==> src/rtl/aes_ks_rcon_ctrl_if.sv <==
// Handshake and strobe bundle of the AES-128 key-schedule sequencer.
// master: the sequencer; slave: datapath / round-constant generator / host side.
// Optional macro AES_KS_RND_STALL_EN adds rnd_valid and pipe_en.
interface aes_ks_rcon_ctrl_if;
    logic       in_valid;
    logic       in_ready;
    logic       key_load;
    logic       sbox_valid;
    logic       key_update;
    logic       rcon_init;
    logic       rcon_update;
    logic       rcon_gate;
    logic [3:0] round;
    logic       out_valid;
    logic       out_ready;
`ifdef AES_KS_RND_STALL_EN
    logic       rnd_valid;
    logic       pipe_en;

    modport master (
        input  in_valid, out_ready, rnd_valid,
        output in_ready, key_load, sbox_valid, key_update,
               rcon_init, rcon_update, rcon_gate, round, out_valid, pipe_en
    );
    modport slave (
        output in_valid, out_ready, rnd_valid,
        input  in_ready, key_load, sbox_valid, key_update,
               rcon_init, rcon_update, rcon_gate, round, out_valid, pipe_en
    );
`else
    modport master (
        input  in_valid, out_ready,
        output in_ready, key_load, sbox_valid, key_update,
               rcon_init, rcon_update, rcon_gate, round, out_valid
    );
    modport slave (
        output in_valid, out_ready,
        input  in_ready, key_load, sbox_valid, key_update,
               rcon_init, rcon_update, rcon_gate, round, out_valid
    );
`endif
endinterface

==> src/rtl/aes_ks_rcon_ctrl.sv <==
// Sequencing FSM for the masked AES-128 key schedule: issues SubWord to the
// shared S-box, waits SBOX_LAT cycles, then mixes the word update with the
// gated round constant. Owns the round counter and start/done handshake.
// Optional macro AES_KS_RND_STALL_EN: rnd_valid stalls SUB/WAIT/XOR, pipe_en
// freezes the S-box pipeline in step.
module aes_ks_rcon_ctrl #(
    parameter int unsigned SBOX_LAT = 4,
    parameter int unsigned NROUNDS  = 10
) (
    input  logic                    clk,
    input  logic                    rst,
    aes_ks_rcon_ctrl_if.master      bus
);
    localparam logic [3:0] LAT_M1     = 4'(SBOX_LAT - 1);
    localparam logic [3:0] LAST_ROUND = 4'(NROUNDS - 1);

    typedef enum logic [2:0] {S_IDLE, S_SUB, S_WAIT, S_XOR, S_DONE} state_t;

    state_t     state_q, state_d;
    logic [3:0] cnt_q, cnt_d;
    logic [3:0] round_q, round_d;

    logic in_ready, key_load, sbox_valid, key_update;
    logic rcon_init, rcon_update, rcon_gate, out_valid, pipe_en;
    logic adv;

`ifdef AES_KS_RND_STALL_EN
    assign adv = bus.rnd_valid;
    assign bus.pipe_en = pipe_en;
`else
    assign adv = 1'b1;
`endif

    // State, wait counter and round counter registers.
    always_ff @(posedge clk) begin
        if (rst) begin
            state_q <= S_IDLE;
            cnt_q   <= '0;
            round_q <= '0;
        end else begin
            state_q <= state_d;
            cnt_q   <= cnt_d;
            round_q <= round_d;
        end
    end

    // Next-state and strobe decode; reset overrides outputs so an abort
    // never leaks a partial strobe in the reset cycle itself.
    always_comb begin
        state_d     = state_q;
        cnt_d       = cnt_q;
        round_d     = round_q;
        in_ready    = 1'b0;
        key_load    = 1'b0;
        sbox_valid  = 1'b0;
        key_update  = 1'b0;
        rcon_init   = 1'b0;
        rcon_update = 1'b0;
        rcon_gate   = 1'b0;
        out_valid   = 1'b0;
        pipe_en     = 1'b0;

        unique case (state_q)
            S_IDLE: begin
                // Generator is held at 0x01 for as long as we sit idle.
                in_ready  = 1'b1;
                rcon_init = 1'b1;
                if (bus.in_valid) begin
                    key_load = 1'b1;
                    round_d  = '0;
                    state_d  = S_SUB;
                end
            end
            S_SUB: begin
                pipe_en = adv;
                if (adv) begin
                    sbox_valid = 1'b1;
                    cnt_d      = '0;
                    state_d    = S_WAIT;
                end
            end
            S_WAIT: begin
                pipe_en = adv;
                if (adv) begin
                    cnt_d = cnt_q + 4'd1;
                    if (cnt_q == LAT_M1) begin
                        state_d = S_XOR;
                    end
                end
            end
            S_XOR: begin
                pipe_en = adv;
                if (adv) begin
                    key_update  = 1'b1;
                    rcon_gate   = 1'b1;
                    rcon_update = 1'b1;
                    if (round_q == LAST_ROUND) begin
                        state_d = S_DONE;
                    end else begin
                        round_d = round_q + 4'd1;
                        state_d = S_SUB;
                    end
                end
            end
            S_DONE: begin
                out_valid = 1'b1;
                if (bus.out_ready) begin
                    state_d = S_IDLE;
                end
            end
            default: state_d = S_IDLE;
        endcase

        if (rst) begin
            in_ready    = 1'b1;
            key_load    = 1'b0;
            sbox_valid  = 1'b0;
            key_update  = 1'b0;
            rcon_init   = 1'b1;
            rcon_update = 1'b0;
            rcon_gate   = 1'b0;
            out_valid   = 1'b0;
            pipe_en     = 1'b0;
        end
    end

    assign bus.in_ready    = in_ready;
    assign bus.key_load    = key_load;
    assign bus.sbox_valid  = sbox_valid;
    assign bus.key_update  = key_update;
    assign bus.rcon_init   = rcon_init;
    assign bus.rcon_update = rcon_update;
    assign bus.rcon_gate   = rcon_gate;
    assign bus.out_valid   = out_valid;
    assign bus.round       = rst ? 4'd0 : round_q;
endmodule

==> src/flat_wrapper.sv <==
// flat-port wrapper written by rule: the top's interface ports become plain ports
module aes_ks_rcon_ctrl_flat 
#(
    parameter int unsigned SBOX_LAT = 4,
    parameter int unsigned NROUNDS  = 10
)
  (clk, rst, bus_in_valid, bus_out_ready, bus_in_ready, bus_key_load, bus_sbox_valid, bus_key_update, bus_rcon_init, bus_rcon_update, bus_rcon_gate, bus_round, bus_out_valid);
  aes_ks_rcon_ctrl_if bus_i ();
  input  logic clk;
  input  logic rst;
  input wire logic [$bits(bus_i.in_valid)-1:0] bus_in_valid;
  input wire logic [$bits(bus_i.out_ready)-1:0] bus_out_ready;
  output wire logic [$bits(bus_i.in_ready)-1:0] bus_in_ready;
  output wire logic [$bits(bus_i.key_load)-1:0] bus_key_load;
  output wire logic [$bits(bus_i.sbox_valid)-1:0] bus_sbox_valid;
  output wire logic [$bits(bus_i.key_update)-1:0] bus_key_update;
  output wire logic [$bits(bus_i.rcon_init)-1:0] bus_rcon_init;
  output wire logic [$bits(bus_i.rcon_update)-1:0] bus_rcon_update;
  output wire logic [$bits(bus_i.rcon_gate)-1:0] bus_rcon_gate;
  output wire logic [$bits(bus_i.round)-1:0] bus_round;
  output wire logic [$bits(bus_i.out_valid)-1:0] bus_out_valid;
  assign bus_i.in_valid = bus_in_valid;
  assign bus_i.out_ready = bus_out_ready;
  assign bus_in_ready = bus_i.in_ready;
  assign bus_key_load = bus_i.key_load;
  assign bus_sbox_valid = bus_i.sbox_valid;
  assign bus_key_update = bus_i.key_update;
  assign bus_rcon_init = bus_i.rcon_init;
  assign bus_rcon_update = bus_i.rcon_update;
  assign bus_rcon_gate = bus_i.rcon_gate;
  assign bus_round = bus_i.round;
  assign bus_out_valid = bus_i.out_valid;
  aes_ks_rcon_ctrl #(.SBOX_LAT(SBOX_LAT), .NROUNDS(NROUNDS)) u_core (.clk(clk), .rst(rst), .bus(bus_i));
endmodule
==> config.mk <==
export PLATFORM = asap7
export DESIGN_NAME = aes_ks_rcon_ctrl_flat
export DESIGN_NICKNAME = d
export VERILOG_FILES = /design/src/rtl/aes_ks_rcon_ctrl_if.sv /design/src/rtl/aes_ks_rcon_ctrl.sv /design/src/flat_wrapper.sv
export SDC_FILE = /design/constraint.sdc
export NUM_CORES = 1
export LEC_CHECK = 0
export BUFFER_PORTS_ARGS = -buffer_cell BUFx2_ASAP7_75t_R
export CAP_MARGIN = 0
export CORE_MARGIN = 1
export CORE_UTILIZATION = 45
export CORNER = TC
export CTS_CLUSTER_DIAMETER = 30
export DETAILED_ROUTE_END_ITERATION = 8
export PLACE_DENSITY_LB_ADDON = 0.15
export SKIP_LAST_GASP = 1
export SYNTH_ARGS = -nofsm -noshare
export SYNTH_HDL_FRONTEND = slang
export SYNTH_SLANG_ARGS = --single-unit
==> constraint.sdc <==
# times in ps, capacitances in fF
create_clock -name clk -period 528 [get_ports clk]
set_clock_uncertainty 20 [all_clocks]
set_input_delay 132 -clock clk [delete_from_list [all_inputs] [get_ports clk]]
set_output_delay 132 -clock clk [all_outputs]
set_load 3 [all_outputs]
==> results of run 1 <==
==> where the power goes <==
part           internal (mW)  leakage (nW)  switching, mW
registers             0.0329          2.43         0.0131
logic                 0.0255          8.13         0.0267
clock network        0.00767         0.273        0.00817
total                 0.0660          10.8         0.0479
==> per-layer routing <==
metal / part of all wire [%] / routed length [µm] / GRT usage [%]
M2: 47 / 89 / 13.35
M3: 41 / 79 / 8.092
M4: 7.3 / 14 / 1.616
M5: 3.7 / 7 / 2.435
M6: 0 / 0 / 0
M7: 0 / 0 / 0
==> kinds of logic (layout without fill, tap and decap cells) <==
| family | count (synthesis) | count (layout) | share of synthesized area, % |
|---|---|---|---|
| AND/OR/NAND/NOR | 40 | 40 | 33.29 |
| buffers and inverters | 23 | 34 | 14.29 |
| flip-flops | 11 | 11 | 28.83 |
| AO/OA/AOI/OAI | 18 | 18 | 19.27 |
| XOR/XNOR | 3 | 3 | 4.325 |
==> worst min-delay path by stage <==
stage	end	slack (ps)	depth (start not counted)
floorplan	u_core.round_q[2]	43	1
global placement	u_core.round_q[2]	48	1
detailed placement	u_core.round_q[3]	49	1
CTS	u_core.round_q[2]	48	1
global route	u_core.round_q[2]	49	1
finish	u_core.round_q[2]	48	1
==> cells in the mapped netlist, types with 2 or more instances <==
cell / number
INVx3: 2
NOR2x1: 7
XNOR2x2: 2
DFFHQNx1: 11
AO21x1: 7
BUFx6f: 3
OAI21x1: 2
NAND2x1: 3
AND4x1: 8
OR3x1: 6
AOI21x1: 2
OR2x2: 5
OR4x1: 2
BUFx2: 3
INVx1: 12
AND3x1: 6
==> metrics by stage <==
stage | total power, mW | utilization [%] | hold WS, ps | setup WS [ps] | area [µm²]
2_1_floorplan | 0.09730 | - | 42.86 | 123.8 | 11.12
3_3_place_gp | 0.09894 | 51.95 | 48.41 | 92.94 | 12.41
3_5_place_dp | 0.09898 | 51.95 | 48.60 | 91.93 | 12.41
4_1_cts | 0.1145 | 53.17 | 48.42 | 91.75 | 12.70
5_1_grt | 0.1189 | 53.17 | 49.45 | 85.22 | 12.70
6_report | 0.1139 | 53.17 | 47.93 | 92.38 | 12.70
==> flip-flops by register name, indices dropped and copies added (netlist names) <==
register,flops
u_core.round_q,4
u_core.state_q,3
u_core.cnt_q,4
==> area by class of cell <==
class / count / share of cell area, %
clock buffer: 4 / 2.296
tap: 36 / 8.266
timing repair buffer: 15 / 8.611
multi-input combinational: 61 / 49.83
inverter: 15 / 5.741
sequential: 11 / 25.26
==> results.md, run 1 <==
- Status: completed
- Slew Viols, Final: 0
- Setup Viol. Count Final: 0
- Synth Flop Type: DFFHQNx1
- Max Root-Sink Buffers: 2
- Root buffer cell: BUFx2
- TNS Setup: 0 ps
- Via count: just over 800
- Multi-input gate area: between 6 and 7 µm²
- Synth Warn #: 1
- Synth top area cells: DFFHQNx1, AND4x1, AO21x1
- R2R Path Start: u_core.state_q[0]
- Min-delay src: u_core.round_q[2]
- Reg2Reg Setup Slack: 271 ps
- Max VDD drop: 2921 µV
- CP endpoint kind: primary output
- Gr ovfl total: 0
- Crit Path Class: input port to primary output
- Die area: just under 50 µm²
- PortBufs: 15
- Worst r2r path cells: 4
- Cell-by-cell trace of the critical path: BUFx2, OR2x2, OR3x1, INVx1, BUFx2
- Reg-to-reg endpoint: u_core.round_q[1]
- Fin nets: between 100 and 150
- Final cell count without fillers: around 140
- Critical Path End: bus_rcon_gate
- Post-CTS sizing: 0
- Syn nets: 99
- Std-Cell Rows: 18
- GRT Total Usage: between 5 and 6%
- GP Congestion: approximately 0.47
- Worst slew pin tran: approximately 120 ps
- TritonCTS clock tree: built
- Number of global-route vias before repair: around 770
- Layout area overhead: 14.15%
- Clock Pin Slew Worst Setup and Hold Paths: around 21 ps
- Top cell type by total area after synthesis: DFFHQNx1
- Vias/cell: 5.852
- Max-slew headroom: 63.85%
- Number of synthesized register bits: 11
- IO Pins: 16
- Most common cell after layout, fill and taps aside: BUFx2
- Drt pass-1 iters: 2
- Cell count after synthesis: 95
- Clk Latency, worst-skew pair: roughly 40 ps
- # placed instances: roughly 140
- Final Hold Violating Endpoints: 0
- Minimum clock period: between 400 and 500 ps
- Final ANT Viol Nets: 0
- Layout cell share with drive strength beyond 1: 32.08%
- Largest net degree at the start of global routing: 18
- Worst Path Arrival: 284 ps
- Critical Path RT: 376 ps
- Slowest CP cell: OR3x1
- Initial drt markers: 31
- Fmax: 2.296 GHz
- Mapped Area: roughly 11 µm²
- Post-CTS Setup Inserts: 0
- Clk sinks: 11
- ANT cells: 0
- Commonest cells after routing, fill and taps aside: BUFx2, INVx1, DFFHQNx1
- Startpoint type of the worst setup path: input port
- Storage cell area: 3.208 µm²
- WL final: between 150 and 200 µm
- CP Buf/Inv Count: 3
- Chip width: 6.972 µm
- Die Y: between 6 and 7 µm
- Post-synthesis sequential area ratio: slightly below 30%
- Synth cell types: 30
- CP Launch Point: rst
- Wire per inst: around 1.3 µm
- Core Footprint: between 20 and 25 µm²
- DRC viols: 0
- Leak: between 10 and 15 nW
- # H-tree levels: 1
- Cell count along the critical path: 5
- Async SR Flop Fraction: 0%
- Avg Cell Area, Syn: roughly 0.12 µm²
- Maxcap violations: 0
- Initial Utilization: a little under half
- Crit-path max FO: 11
- CP max stage delay: 41 ps
- First-pass GRT wire length: between 300 and 400 µm
- Top cell type's share of synthesized area: between 20% and 30%
- CP delay by family, top: buffers and inverters
- Cts hold-fix bufs: 0
- RSZ-0062 raised after global routing: false
- P per Cell Area: ~9000 mW/mm²
- Cell repeated most along the worst path: BUFx2
- Fill count: between 150 and 200
- Final period util: between 80% and 90%
- Hold crit path type: flip-flop to flip-flop
- CTS buffer count: 3
- HPWL Detailed: ~150 µm
(Power assumes the default switching activity.)
==> inputs of run 2 (changes only) <==
==> constraint.sdc (replaced) <==
# times in ps, capacitances in fF
create_clock -name clk -period 365 [get_ports clk]
set_clock_uncertainty 20 [all_clocks]
set_input_delay 91.25 -clock clk [delete_from_list [all_inputs] [get_ports clk]]
set_output_delay 91.25 -clock clk [all_outputs]
set_load 3 [all_outputs]
==> run 2 against run 1 <==
Clock-buffer cell count unchanged. Wire length shrank 3.7%. Flip-flop and latch count did not move. Hold slack got worse by 1.8 ps. Sequential power is 27% higher. Global-route usage is 0.23 points lower. Sequential share of layout area fell by 0.68 points. Combinational power up 68%. Worst setup slack worse by 72 ps. Via count rose by 2.0%.
==> results.md, run 2 (synthesis results as in run 1) <==
- Fmax: 2.904 GHz
- Cts hold-fix bufs: 0 (unchanged)
- Fill count: 140 (-11%)
- Die Y: 6.972 µm (unchanged)
- Number of global-route vias before repair: 726 (-5.3%)
- GP Congestion: 0.4921 (+4.5%)
- Worst Path Arrival: 233 ps (-51 ps)
- Core Footprint: 23.88 µm² (unchanged)
- Gr ovfl total: 0 (unchanged)
- CP max stage delay: 80 ps (+39 ps)
- Root buffer cell: BUFx2
- HPWL Detailed: 143 µm (-2.4%)
- Drt pass-1 iters: 2 (unchanged)
- DRC viols: 0 (unchanged)
- Initial Utilization: 46.58% (unchanged)
- Max Root-Sink Buffers: 2 (unchanged)
- Setup Viol. Count Final: 0 (unchanged)
- Final Hold Slack: 46.12 ps (-1.805 ps)
- Most common cell after layout, fill and taps aside: BUFx2
- Status: completed
- Largest net degree at the start of global routing: 17 (-1)
- Layout cell share with drive strength beyond 1: 34.55% (+2.5 points)
- CP endpoint kind: primary output
- Critical Path RT: 254 ps (-122 ps)
- Startpoint type of the worst setup path: flip-flop
- GRT Total Usage: 4.909% (-0.23 points)
- Clk Latency, worst-skew pair: 41 ps (about the same)
- Post-CTS Setup Inserts: 0 (unchanged)
- IO Pins: 16 (unchanged)
- PortBufs: 15 (unchanged)
- Pre-CTS setup slack: 33.83 ps (-58.10 ps)
- WL final: 184 µm (-3.7%)
- ANT cells: 0 (unchanged)
- TritonCTS clock tree: built
- Std-Cell Rows: 18 (unchanged)
- Commonest cells after routing, fill and taps aside: BUFx2, INVx1, DFFHQNx1
- Fin nets: 115 (+3.6%)
- Final core utilization: 54.64% (+1.5 points)
- Final Hold Violating Endpoints: 0 (unchanged)
- Crit-path max FO: 7 (-4)
- RSZ-0062 raised after global routing: false
- Vias/cell: 5.808 (-0.75%)
- Post-CTS sizing: 0 (unchanged)
- TNS Setup: 0 ps (unchanged)
- # placed instances: 142 (+2.9%)
- Leak: 11.33 nW (+4.7%)
- P per Cell Area: 12,980 mW/mm² (+45%)
- Final ANT Viol Nets: 0 (unchanged)
- Minimum clock period: 344.3 ps
- Hold crit path type: flip-flop to flip-flop
- Maxcap violations: 0 (unchanged)
- Slew Viols, Final: 0 (unchanged)
- Worst slew pin tran: 85.73 ps (-29.95 ps)
- Clock Pin Slew Worst Setup and Hold Paths: 22 ps (+2 ps)
- Layout area overhead: 17.30%
- Final cell count without fillers: 146 (+2.8%)
- Largest regs: u_core.cnt_q: 4 flops, u_core.round_q: 4 flops, u_core.state_q: 3 flops
- Max VDD drop: 5297 µV (+81%)
- CTS buffer count: 3 (unchanged)
- Die area: 48.61 µm² (unchanged)
- Wire per inst: 1.260 µm (-6.3%)
- Initial drt markers: 14 (-55%)
- Clk sinks: 11 (unchanged)
- First-pass GRT wire length: 306 µm (-5.6%)
- Reg2Reg Setup Slack: 115 ps (-156 ps)
- Slowest CP cell: DFFHQNx1
- Crit Path Class: flip-flop to primary output
- # H-tree levels: 1 (unchanged)
- Worst Setup Slack, final: 20.69 ps (-71.69 ps)
- Chip width: 6.972 µm (unchanged)
- Final period util: 94.33%
- Cell-by-cell trace of the critical path: INVx3, OR3x1, INVx1, BUFx2
- Via count: 848 (+2.0%)
- Max-slew headroom: 73.21% (+9.4 points)
run 2: cell types whose count changed in the layout (fill, tap and decap cells not counted), sizes merged:
cell	previous run	this run
BUF	19	23
run 2: final timing paths:
path,from,endpoint,cells past startpoint
worst max-delay path,u_core.state_q[2],bus_rcon_update,4
worst min-delay path,u_core.round_q[2],u_core.round_q[2],1
worst max register to register,u_core.state_q[1],u_core.cnt_q[2],4
worst min register to register,u_core.round_q[2],u_core.round_q[2],1
run 2: stage by stage:
| stage | area, µm² | power (mW) |
|---|---|---|
| floorplan | 11.12 | 0.1407 |
| CTS | 13.05 | 0.1697 |
| detailed placement | 12.76 | 0.1475 |
| finish | 13.05 | 0.1694 |
| global placement | 12.76 | 0.1471 |
| global route | 13.05 | 0.1762 |
run 2: critical path: cells and delay by family (launching register included):
| kind | cells | cell delay, ps |
|---|---|---|
| buffers and inverters | 3 | 68 |
| DFF | 1 | 80 |
| and+or+nand+nor | 1 | 43 |
run 2: per-layer routing:
metal	GRT usage [%]	share of wire, %	vias to the layer above	routed length (µm)
M1	-	-	354	-
M5	2.609	3.3	0	6
M3	7.386	39	47	71
M2	12.71	48	437	88
M6	0	0	0	0
M4	1.786	9.8	10	18
M7	0	0	-	0
run 2: power by group:
group	internal [mW]	switching (mW)
registers	0.0475	0.0109
clock network	0.0111	0.0126
logic	0.0405	0.0469
total	0.0990	0.0703
run 2: final cells by class:
type                            count  area, µm²  share of cell area (%)
Tap cell                           36      1.050                   8.045
Multi-Input combinational cell     61      6.328                   48.49
Clock buffer                        4     0.2916                   2.235
Sequential cell                    11      3.208                   24.58
Inverter                           15     0.7290                   5.587
Timing Repair Buffer               19      1.443                   11.06
